## src/rtl/wb_pipe_stage.sv

```systemverilog
// wb_pipe_stage: valid/ready pipeline register with flush and an optional 2-entry skid buffer
module wb_pipe_stage #(
    parameter int                DATA_W      = 144,
    parameter logic [DATA_W-1:0] NOP_PAYLOAD = '0,
    parameter bit                SKID        = 1'b1
) (
    input  logic              clk,
    input  logic              reset,
    input  logic              flush,
    input  logic              in_valid,
    output logic              in_ready,
    input  logic [DATA_W-1:0] in_data,
    output logic              out_valid,
    input  logic              out_ready,
    output logic [DATA_W-1:0] out_data,
    output logic [1:0]        occupancy
);
    logic              m_vld_q, m_vld_d, s_vld_q, s_vld_d;
    logic [DATA_W-1:0] m_dat_q, m_dat_d, s_dat_q, s_dat_d;
    logic              accept, drain;

    // Entry registers; reset drops every held beat and restores the no-op payload
    always_ff @(posedge clk or negedge reset) begin
        if (!reset) begin
            m_vld_q <= 1'b0;
            s_vld_q <= 1'b0;
            m_dat_q <= NOP_PAYLOAD;
            s_dat_q <= NOP_PAYLOAD;
        end else begin
            m_vld_q <= m_vld_d;
            s_vld_q <= s_vld_d;
            m_dat_q <= m_dat_d;
            s_dat_q <= s_dat_d;
        end
    end

    // Next state: flush wins, then drain (refill M from S or input), then accept into M or S
    always_comb begin
        m_vld_d = m_vld_q;
        m_dat_d = m_dat_q;
        s_vld_d = s_vld_q;
        s_dat_d = s_dat_q;
        if (flush) begin
            m_vld_d = 1'b0;
            m_dat_d = NOP_PAYLOAD;
            s_vld_d = 1'b0;
            s_dat_d = NOP_PAYLOAD;
        end else if (drain) begin
            if (s_vld_q) begin
                m_dat_d = s_dat_q;
                s_vld_d = 1'b0;
                s_dat_d = NOP_PAYLOAD;
            end else if (accept) begin
                m_dat_d = in_data;
            end else begin
                m_vld_d = 1'b0;
                m_dat_d = NOP_PAYLOAD;
            end
        end else if (accept) begin
            if (!m_vld_q) begin
                m_vld_d = 1'b1;
                m_dat_d = in_data;
            end else if (SKID) begin
                s_vld_d = 1'b1;
                s_dat_d = in_data;
            end
        end
    end

    // Outputs: registered in_ready with the skid entry, pass-through ready without it
    always_comb begin
        in_ready  = SKID ? !s_vld_q : (!m_vld_q || out_ready);
        out_valid = m_vld_q;
        out_data  = m_vld_q ? m_dat_q : NOP_PAYLOAD;
        occupancy = 2'(m_vld_q) + 2'(s_vld_q);
        accept    = in_valid && in_ready;
        drain     = m_vld_q && out_ready;
    end
endmodule

```

## config.mk

```make
export PLATFORM = ihp-sg13g2
export DESIGN_NAME = wb_pipe_stage
export DESIGN_NICKNAME = d
export VERILOG_FILES = /design/src/rtl/wb_pipe_stage.sv
export SDC_FILE = /design/constraint.sdc
export NUM_CORES = 1
export LEC_CHECK = 0
export BUFFER_PORTS_ARGS = -buffer_cell sg13g2_buf_4
export CORE_MARGIN = 30
export CORE_UTILIZATION = 55
export CTS_CLUSTER_SIZE = 5
export DETAILED_ROUTE_END_ITERATION = 8
export PLACE_DENSITY = 0.82
export SYNTH_ARGS = -nofsm -noshare
export SYNTH_HDL_FRONTEND = slang
export SYNTH_SLANG_ARGS = --single-unit
```

## constraint.sdc

```tcl
create_clock -name clk -period 1.2 [get_ports clk]
set_input_delay 0.06 -clock clk [delete_from_list [all_inputs] [get_ports clk]]
set_output_delay 0.06 -clock clk [all_outputs]
set_load 0.02 [all_outputs]
```

==> After elaboration in Yosys (flattened, before gate mapping) <==
Cells that the tools add are included.
{ "totals": {"wordCells": 39, "inputBits": 149, "register_bits": 290, "output_inout_bits": 148} }
{ "op_classes": {"n_addsub": 1, "n_mux": 21, "n_reduce_logical": 9, "eq_ne": 4} }
{ "ops": {"columns": ["op", "count"], "rows": [
  ["2-to-1 mux 144 bit", 12],
  ["2-to-1 mux 1 bit", 9],
  ["inequality test 3 bit, second input constant", 3],
  ["AND reduction 3 bit", 2],
  ["nonzero test 3 bit", 2],
  ["AND reduction 2 bit", 2],
  ["inequality test 3 x 2 -> 1 bit, second input constant", 1],
  ["adder 1 x 1 -> 2 bit", 1],
  ["logical AND 1 bit", 2],
  ["zero test 1 bit", 1]
]} }

==> Longest topological paths before layout <==
Gate-level depths: netlist of run 1.
{ "depth": {"word_depth": 6, "ltp_mapped": 9, "mapped_depth_nobuf": 4} }

==> Least setup slack after synthesis of run 1 <==
Ideal clock, no wire load.
{ "synth_timing": {"kind": "reg-to-reg", "start": "register m_vld_q (netlist: out_valid)", "end": "register m_dat_q[43]", "arrival_ns": 1.008, "n_path_buf": 5, "stages_incl_launch_ff": 10, "required_ns": 1.072, "period_less_slack_ns": 1.136, "setup_ns": 0.128, "path_slack_ns": 0.064, "path_cell_list": "dfrbpq_1 buf_8 a21o_1 a21oi_2 buf_8 or2_1 buf_8 buf_16 buf_8 o21ai_1"} }
{ "synth_between": {"elab_chain_cells": 3, "elab_cells_between_ends": 6} }
{ "synth_rtl": {"columns": ["element", "line", "text"], "rows": [
  ["start: declaration", "18", "logic m_vld_q, m_vld_d, s_vld_q, s_vld_d;"],
  ["start signal: assignment", "30", "m_vld_q <= m_vld_d;"],
  ["logical AND 1 bit", "77", "drain = m_vld_q && out_ready;"],
  ["inequality test 3 x 2 -> 1 bit (no line), or another cell as far along", null, null],
  ["AND reduction 2 bit (no line) or 2-to-1 mux 144 bit (tied branches)", null, null],
  ["end signal: assignment", "32", "m_dat_q <= m_dat_d;"],
  ["end: declaration", "19", "logic [DATA_W-1:0] m_dat_q, m_dat_d, s_dat_q, s_dat_d;"]
]} }
Several ways; a longest one is shown, not always the timed one.
A chain may end at the register's enable or synchronous reset.

==> Worst setup path in the final report of run 1 <==
{ "layout_timing": {"start": "register m_vld_q (netlist: out_valid)", "end": "register m_dat_q[89]"} }
The elaborated chain is that of the path after synthesis.

==> impl_metrics.json, run 1 <==
{
  "tap_cells": 0,
  "fin_crit_ps": 1280,
  "drc_errors": 0,
  "nets": 2265,
  "grt_pass1_wl_microns": 112000,
  "regToRegStartpoint": "out_valid",
  "clockBufferDepth": 3,
  "grt_overflow_total": 0,
  "finClkSkew_ps": 12.4,
  "synth_common_cells": "290 x dfrbpq_1, 290 x nand2_1, 289 x o21ai_1",
  "drt-pass1-iter-count": 5,
  "wirelength_microns": 86500,
  "p_clk_frac": 0.446,
  "yosys_warnings": 1,
  "crit_end": "m_dat_q[89]",
  "syn_inst": 1433,
  "reg2reg_depth": 8,
  "hpwlAfterDp_microns": 48500,
  "status": "complete, but fails checks",
  "ant_nets": 0,
  "syn_area_per_cell_sq_um": 16.9,
  "drv_fanout": 1,
  "power_leakage_uw": 0.869,
  "setup_viol": 27,
  "min_path_type": "in2reg",
  "combPwrFrac": 0.097,
  "crit_type": "reg2reg",
  "yosysTopAreaCell": "dfrbpq_1",
  "yosysSeqAreaShare": 0.588,
  "start_util": 0.555,
  "diodes": 0,
  "worst_slew_pin_slew_ps": 260,
  "vias": 15100,
  "cts_root_buffer": "buf_8",
  "cp.arrival_ps": 1510,
  "r2r_end": "m_dat_q[89]",
  "worstSetupEndpointType": "register",
  "io_pins": 297,
  "p_seq_frac": 0.456,
  "die_y_microns": 270,
  "hold_start": "out_ready",
  "slew_violations": 0,
  "power.density_nw_per_um2": 810,
  "fin_crit_sh": 1.07,
  "die_x_microns": 270,
  "cts_max_level": 4,
  "synth_area_leaders": "dfrbpq_1 59%, o21ai_1 11%, nand2_1 8.7%",
  "setup_ws_ps": -82.8,
  "port_buffers": 296,
  "crit_path_max_fanout": 8,
  "core_area_sq_um": 43500,
  "worst_setup_path_start_kind": "register",
  "utilization": 0.876,
  "fmax_ghz": 0.780,
  "p_int_uw": 25100,
  "switching_share": 0.186,
  "grt_pass1_vias": 13800,
  "ys_types": 22,
  "r2r_slack_ps": -80,
  "netlist_area_sq_um": 24200,
  "p_total_uw": 30900,
  "drt-initial-drc-count": 1843,
  "wl_per_cell_microns": 40.8,
  "hold_violations": 0,
  "p_switching_uw": 5750,
  "clock-sinks": 290,
  "cts_tree": "built",
  "irDropWorstVdd_v": 0.0117,
  "fp-row-count": 55,
  "antenna_found_initial": 0,
  "drive_above_1_share": 0.286,
  "drv_cap": 0,
  "syn_to_final_growth_pct": 57.7,
  "ys.flop_type": "dfrbpq_1",
  "grtUsageTotal": 0.135,
  "synth-seq-cells": 290,
  "clk_pin_slew_ps": 20,
  "cts_buffers": 75,
  "clock_latency_ps": 390,
  "synthesis.nets": 1582,
  "slew-limit-headroom": 0.896,
  "cp-startpoint": "out_valid",
  "netlist.area_leader.share": 0.588,
  "grt_max_degree": 17,
  "worstPathRequired_ps": 1430,
  "failed_checks": "max-fanout violations, negative setup slack",
  "rsz0062_at_grt": "true",
  "avgViaCountPerCell": 7.11,
  "gp_congestion": 0.575,
  "die-area_sq_um": 72700
}
==> power groups by stage <==
stage                     clock network (uW)  registers, uW  logic (uW)
after floorplan                            0          14000         949
after global placement                     0          14100        1970
after detailed placement                   0          14100        2020
after CTS                              13400          14000        2590
after global routing                   14100          14100        3160
final                                  13800          14100        3010
==> state kept, by name (all words and copies together) (netlist names) <==
| signal | flops |
|---|---|
| s_vld_q | 1 |
| m_dat_q | 144 |
| s_dat_q | 144 |
| out_valid | 1 |
==> how the worst min path moves through the flow <==
stage	end	slack (ps)	cells past startpoint
floorplan	out_valid	110	1
global placement	out_valid	210	2
detailed placement	out_valid	220	2
CTS	s_dat_q[33]	30	5
global route	s_dat_q[33]	50	5
finish	s_dat_q[33]	50	5
==> worst max-delay path: stages (launching register included) <==
cell	delay, ps
dfrbpq_2	220
buf_2	100
a21o_1	110
a21oi_2	50
or2_1	150
buf_8	100
buf_8	90
buf_2	130
o21ai_1	170
==> cell usage in the layout, fill, tap and decap left out, types with 2 or more instances in the layout <==
cell type,n
o21ai_1,289
dfrbpq_1,288
nand2_1,281
buf_4,270
dlygate4sd3_1,149
inv_1,146
a22oi_1,144
buf_8,137
and2_1,114
buf_16,99
buf_1,91
buf_2,56
and2_2,30
nand2_2,9
a21o_1,3
a21oi_1,2
dfrbpq_2,2
==> what timing repair did <==
action                     in CTS  in global routing
setup endpoints to repair     149                248
resized for setup             111                188
hold endpoints to repair      294                  0
setup buffers                   4                  6
pin swaps                       3                 53
hold buffers                  149                  0
==> metal layers <==
| layer | track usage | wire, microns | up-vias | part of all wire |
|---|---|---|---|---|
| Metal5 | 0 | 90 | - | 0.0010 |
| Metal4 | 0.0157 | 11600 | 21 | 0.13 |
| Metal3 | 0.177 | 31100 | 1361 | 0.36 |
| Metal2 | 0.372 | 43700 | 7321 | 0.51 |
| Metal1 | - | - | 6365 | - |
==> cells by family after synthesis <==
group                  synth area share
AO/OA/AOI/OAI                     0.176
AND/OR/NAND/NOR                   0.145
XOR/XNOR                       0.000601
flip-flops                        0.588
buffers and inverters            0.0906
==> stage by stage <==
| step | area, sq um | setup slack [ps] | std cells | hold WS, ps | setup TNS [ps] |
|---|---|---|---|---|---|
| 6_report | 38100 | -82.8 | 2120 | 51.1 | -404 |
| 3_5_place_dp | 30000 | -93.5 | 1881 | 217 | -641 |
| 4_1_cts | 36900 | -2.75 | 2115 | 32.0 | -4.77 |
| 2_1_floorplan | 24200 | 64.4 | 1433 | 113 | 0 |
| 3_3_place_gp | 30000 | 50.5 | 1878 | 211 | 0 |
| 5_1_grt | 38100 | -121 | 2120 | 46.3 | -5890 |
==> cell type report <==
type	count	area, sq um
Fill cell	1063	5400
Timing Repair Buffer	721	11600
Sequential cell	290	14200
Multi-Input combinational cell	882	7870
Clock buffer	81	3650
Inverter	146	795
Power figures use the tool's default switching activity.
==> run 2, diff against run 1 <==
TNS_END_PERCENT = 50   (was not set)
==> run 2 against run 1 <==
  * The flow still finishes with violations (max-fanout violations, negative setup slack)
  * Clock power barely moved
  * Sequential cell count unchanged
  * Critical path depth fell by 1
  * Global-route usage barely moved
  * Critical path type unchanged
  * Total power hardly changed
  * Maximum frequency up 0.75%
  * Cell count is essentially flat
  * First-iteration DRC count shrank 5.0%
  * Die area is the same
  * Count of clock-buffer cells in the layout unchanged
  * Via count is 0.55% lower
  * Wire length shrank 1.3%
==> impl_metrics.json, run 2 (synthesis results as in run 1) <==
{
  "crit_type": "reg2reg",
  "failed_checks": "max-fanout violations, negative setup slack",
  "nets": 2267,
  "fin_area_sq_um": 38200,
  "finClkSkew_ps": 11.9,
  "drv_fanout": 1,
  "cts_tree": "built",
  "fmax_ghz": 0.785,
  "wirelength_microns": 85400,
  "fin_crit_ps": 1270,
  "rsz0062_at_grt": "true",
  "final_common_cell": "o21ai_1",
  "worst_slew_pin_slew_ps": 254,
  "tns_ps": -436,
  "grtUsageTotal": 0.135,
  "cp.arrival_ps": 1510,
  "clk_pin_slew_ps": 20,
  "worst_setup_path_start_kind": "register",
  "clock_latency_ps": 400,
  "port_buffers": 296,
  "grt_pass1_wl_microns": 112000,
  "antenna_found_initial": 0,
  "hpwlAfterDp_microns": 48500,
  "fp-row-count": 55,
  "crit_path_max_fanout": 8,
  "final_cell_mix": "289 x o21ai_1, 288 x dfrbpq_1, 286 x nand2_1",
  "drv_cap": 0,
  "power_leakage_uw": 0.865,
  "holdWs_ps": 46.3,
  "crit_path_cell_trace": "buf_8, and3_2, buf_4, buf_2, buf_8, a22oi_1, o21ai_1",
  "worstPathRequired_ps": 1430,
  "slew-limit-headroom": 0.899,
  "grt_overflow_total": 0,
  "clock-sinks": 290,
  "ant_nets": 0,
  "power.density_nw_per_um2": 808,
  "setup_ws_ps": -73.2,
  "slowest_stage": "dfrbpq_2",
  "clockBufferDepth": 3,
  "drive_above_1_share": 0.283,
  "critPathMostFrequentCell": "buf_8",
  "drt-initial-drc-count": 1751,
  "gp_congestion": 0.575,
  "diodes": 0,
  "die_y_microns": 270,
  "reg_top3": "m_dat_q: 144 flops, s_dat_q: 144 flops",
  "cts_max_level": 4,
  "tap_cells": 0,
  "io_pins": 297,
  "slew_violations": 0,
  "max_stage_delay_ps": 220,
  "drc_errors": 0,
  "postPlaceCellArea_sq_um": 30000,
  "grt_pass1_vias": 13800,
  "irDropWorstVdd_v": 0.0224,
  "status": "complete, but fails checks",
  "cts_root_buffer": "buf_8",
  "syn_to_final_growth_pct": 58.0,
  "worstSetupEndpointType": "register",
  "core_area_sq_um": 43500,
  "grt_max_degree": 17,
  "fin_crit_sh": 1.06,
  "hold_violations": 0,
  "min_path_type": "in2reg",
  "wl_per_cell_microns": 40.2,
  "r2r_slack_ps": -70,
  "vias": 15000,
  "drt-pass1-iter-count": 5,
  "cts_buffers": 75,
  "die_x_microns": 270,
  "start_util": 0.555,
  "setup_viol": 24,
  "avgViaCountPerCell": 7.06,
  "die-area_sq_um": 72700
}
-- run 2: metal layers --
layer	global-route usage	wire, microns	part of all wire	vias up
Metal3	0.177	30800	0.36	1291
Metal1	-	-	-	6369
Metal5	0	234	0.0027	-
Metal4	0.0129	10200	0.12	39
Metal2	0.373	44100	0.52	7286
-- run 2: critical path, delay by kind of cell, from the launching register on --
kind,cells,cell delay (ps)
flip-flops,1,220
AO/OA/AOI/OAI,2,260
AND/OR/NAND/NOR,1,170
buffers and inverters,4,470
-- run 2: layout make-up --
cell class	instances	area, sq um
inverters	146	795
fillers	1078	5330
clock buffers	81	3650
repair buffers	723	11700
multi-input cells	882	7840
flip-flops and latches	290	14200
-- run 2: what timing repair did --
item	CTS	global route
hold buffers	149	0
resized for setup	110	189
setup endpoints to repair	149	249
setup buffers	4	8
pin swaps	2	54
endpoints found under the hold margin	294	0
-- run 2: through the flow --
stage / util / worst slack, ps / cells / total power (uW)
floorplan: - / 64.4 / 1433 / 15000
global placement: 0.689 / 50.5 / 1878 / 16100
detailed placement: 0.689 / -93.5 / 1881 / 16100
CTS: 0.848 / -2.66 / 2115 / 30000
global route: 0.877 / -122 / 2122 / 31300
finish: 0.877 / -73.2 / 2122 / 30900
-- run 2: power by group --
group | switching (uW) | total [uW] | internal [uW]
logic | 1410 | 3010 | 1600
registers | 269 | 14100 | 13800
clock network | 4050 | 13800 | 9720
total | 5730 | 30900 | 25100
-- run 2: final timing paths --
kind,to,depth (start not counted),startpoint
min,s_dat_q[33],5,out_ready
max,m_dat_q[44],7,out_valid
min reg2reg,m_dat_q[39],2,m_dat_q[39]
max reg2reg,m_dat_q[44],7,out_valid
max in group asynchronous,s_dat_q[36],6,reset
min in group asynchronous,m_dat_q[93],3,reset
==> run 3, diff against run 2 <==
RECOVER_POWER = 50   (was not set)
REMOVE_ABC_BUFFERS = 1   (was not set)
==> run 3 against run 2 <==
  * The run still ends with max-fanout violations, negative setup slack unresolved
  * Worst setup slack got worse by 38 ps
  * Critical endpoint is now s_dat_q[37]
  * Clock skew grew 12 ps
  * First-iteration DRC count up 3.5%
  * Largest power group unchanged
  * Register-to-register slack worse by 40 ps
  * Cell count rose by 1.6%
  * Sequential cell count unchanged
  * Via count is 3.6% higher
==> impl_metrics.json, run 3 (synthesis results as in run 1) <==
{
  "status": "complete, but fails checks",
  "failed_checks": "max-fanout violations, negative setup slack",
  "rsz0062_at_grt": "true",
  "die_y_microns": 270,
  "power.density_nw_per_um2": 775,
  "slew_violations": 0,
  "pre_cts_slack_ps": -79.8,
  "min_path_type": "in2reg",
  "worstSetupEndpointType": "register",
  "crit_path_max_fanout": 8,
  "drv_fanout": 1,
  "finClkSkew_ps": 24.3,
  "fp-row-count": 55,
  "die_x_microns": 270,
  "avgViaCountPerCell": 7.20,
  "crit_type": "reg2reg",
  "final_cell_mix": "289 x o21ai_1, 288 x dfrbpq_1, 258 x nand2_1",
  "slew-limit-headroom": 0.855,
  "grt_pass1_wl_microns": 113000,
  "fin_crit_ps": 1310,
  "clock_latency_ps": 410,
  "drt-initial-drc-count": 1812,
  "final_common_cell": "o21ai_1",
  "wirelength_microns": 92100,
  "reg_top3": "m_dat_q: 144 flops, s_dat_q: 144 flops",
  "cts_root_buffer": "buf_8",
  "vias": 15500,
  "tap_cells": 0,
  "io_pins": 297,
  "cts_max_level": 4,
  "hpwlAfterDp_microns": 47400,
  "antenna_found_initial": 0,
  "setup_ws_ps": -112,
  "wl_metal2_microns": 46300,
  "core_area_sq_um": 43500,
  "cts_tree": "built",
  "worst_slew_pin_slew_ps": 364,
  "fin_crit_sh": 1.09,
  "gp_congestion": 0.569,
  "grt_pass1_vias": 13900,
  "start_util": 0.555,
  "grt_max_degree": 17,
  "nets": 2301,
  "die-area_sq_um": 72700,
  "clk_pin_slew_ps": 20,
  "ant_nets": 0,
  "grtUsageTotal": 0.136,
  "port_buffers": 296,
  "holdWs_ps": 214,
  "drive_above_1_share": 0.301,
  "drv_cap": 0,
  "drt-pass1-iter-count": 5,
  "drc_errors": 0,
  "dr_wl_metal4_microns": 12800,
  "irDropWorstVdd_v": 0.0251,
  "grt_overflow_total": 0,
  "metal3_length_microns": 32900,
  "worst_setup_path_start_kind": "register",
  "hold_violations": 0,
  "clockBufferDepth": 3,
  "diodes": 0,
  "wl_per_cell_microns": 42.7,
  "cp.arrival_ps": 1560,
  "clock-sinks": 290,
  "cts_buffers": 75,
  "worstPathRequired_ps": 1450,
  "setup_viol": 226,
  "syn_to_final_growth_pct": 66.6,
  "fmax_ghz": 0.762,
  "power_leakage_uw": 0.829
}
[run 3: changes by cell type in the layout (fill, tap and decap cells not counted)]
cell and delta:
and2_1 -9, and2_2 +9, buf_1 +25, buf_16 +42, buf_2 -16, buf_4 -45
buf_8 +29, dlygate4sd3_1 -1, inv_1 -1, inv_2 +1, nand2_1 -28, nand2_2 +28
nor2_1 -1, nor2_2 +1
[run 3: what timing repair did]
item | in CTS | in global routing
pin swaps | 1 | 113
setup buffers | 6 | 55
hold endpoints to repair | 290 | 0
hold buffers | 148 | 0
resized for setup | 131 | 348
setup endpoints to repair | 191 | 373
[run 3: per-layer routing]
metal / GRT usage / vias to the layer above / share of wire
Metal3: 0.180 / 1505 / 0.36
Metal4: 0.0174 / 26 / 0.14
Metal1: - / 6447 / -
Metal5: 0 / - / 0.00093
Metal2: 0.367 / 7546 / 0.50
[run 3: per-stage QoR]
stage | TNS, ps | power, uW | utilization | area (sq um) | std cells
floorplan | -1205410 | 14900 | - | 22800 | 1318
global placement | 0 | 16000 | 0.683 | 29700 | 1867
detailed placement | -586 | 16100 | 0.683 | 29700 | 1868
CTS | -1320 | 30000 | 0.847 | 36800 | 2103
global route | -24970 | 31600 | 0.925 | 40300 | 2156
finish | -7140 | 31200 | 0.925 | 40300 | 2156
[run 3: final cells by class]
class                      instances  area, sq um
inverter                         146          797
clock buffer                      81         3650
sequential                       290        14200
timing repair buffer             757        13600
fill                             800         3260
multi-input combinational        882         7970
[run 3: worst max-delay path, cell delays in order, from the launching register on]
cell and delay [ps]:
dfrbpq_2 250, buf_1 110, nand2_2 70, nor4_2 160, buf_2 130, buf_8 90
buf_8 90, buf_2 100, nand2_1 100, o21ai_1 80
[run 3: worst paths after layout]
path | start | slack (ps) | endpoint | depth (start not counted)
worst min-delay path | in_data[79] | 210 | s_dat_q[79] | 4
max in group asynchronous | reset | 210 | m_dat_q[110] | 4
worst min register to register | m_dat_q[14] | 290 | m_dat_q[14] | 2
min in group asynchronous | reset | 320 | m_dat_q[125] | 2
worst max-delay path | out_valid | -110 | s_dat_q[37] | 9
worst max register to register | out_valid | -110 | s_dat_q[37] | 9
[run 3: where the power goes]
part | total [uW] | switching (uW) | internal (uW)
Sequential | 14100 | 285 | 13800
Combinational | 3320 | 1520 | 1800
Clock | 13800 | 4050 | 9720
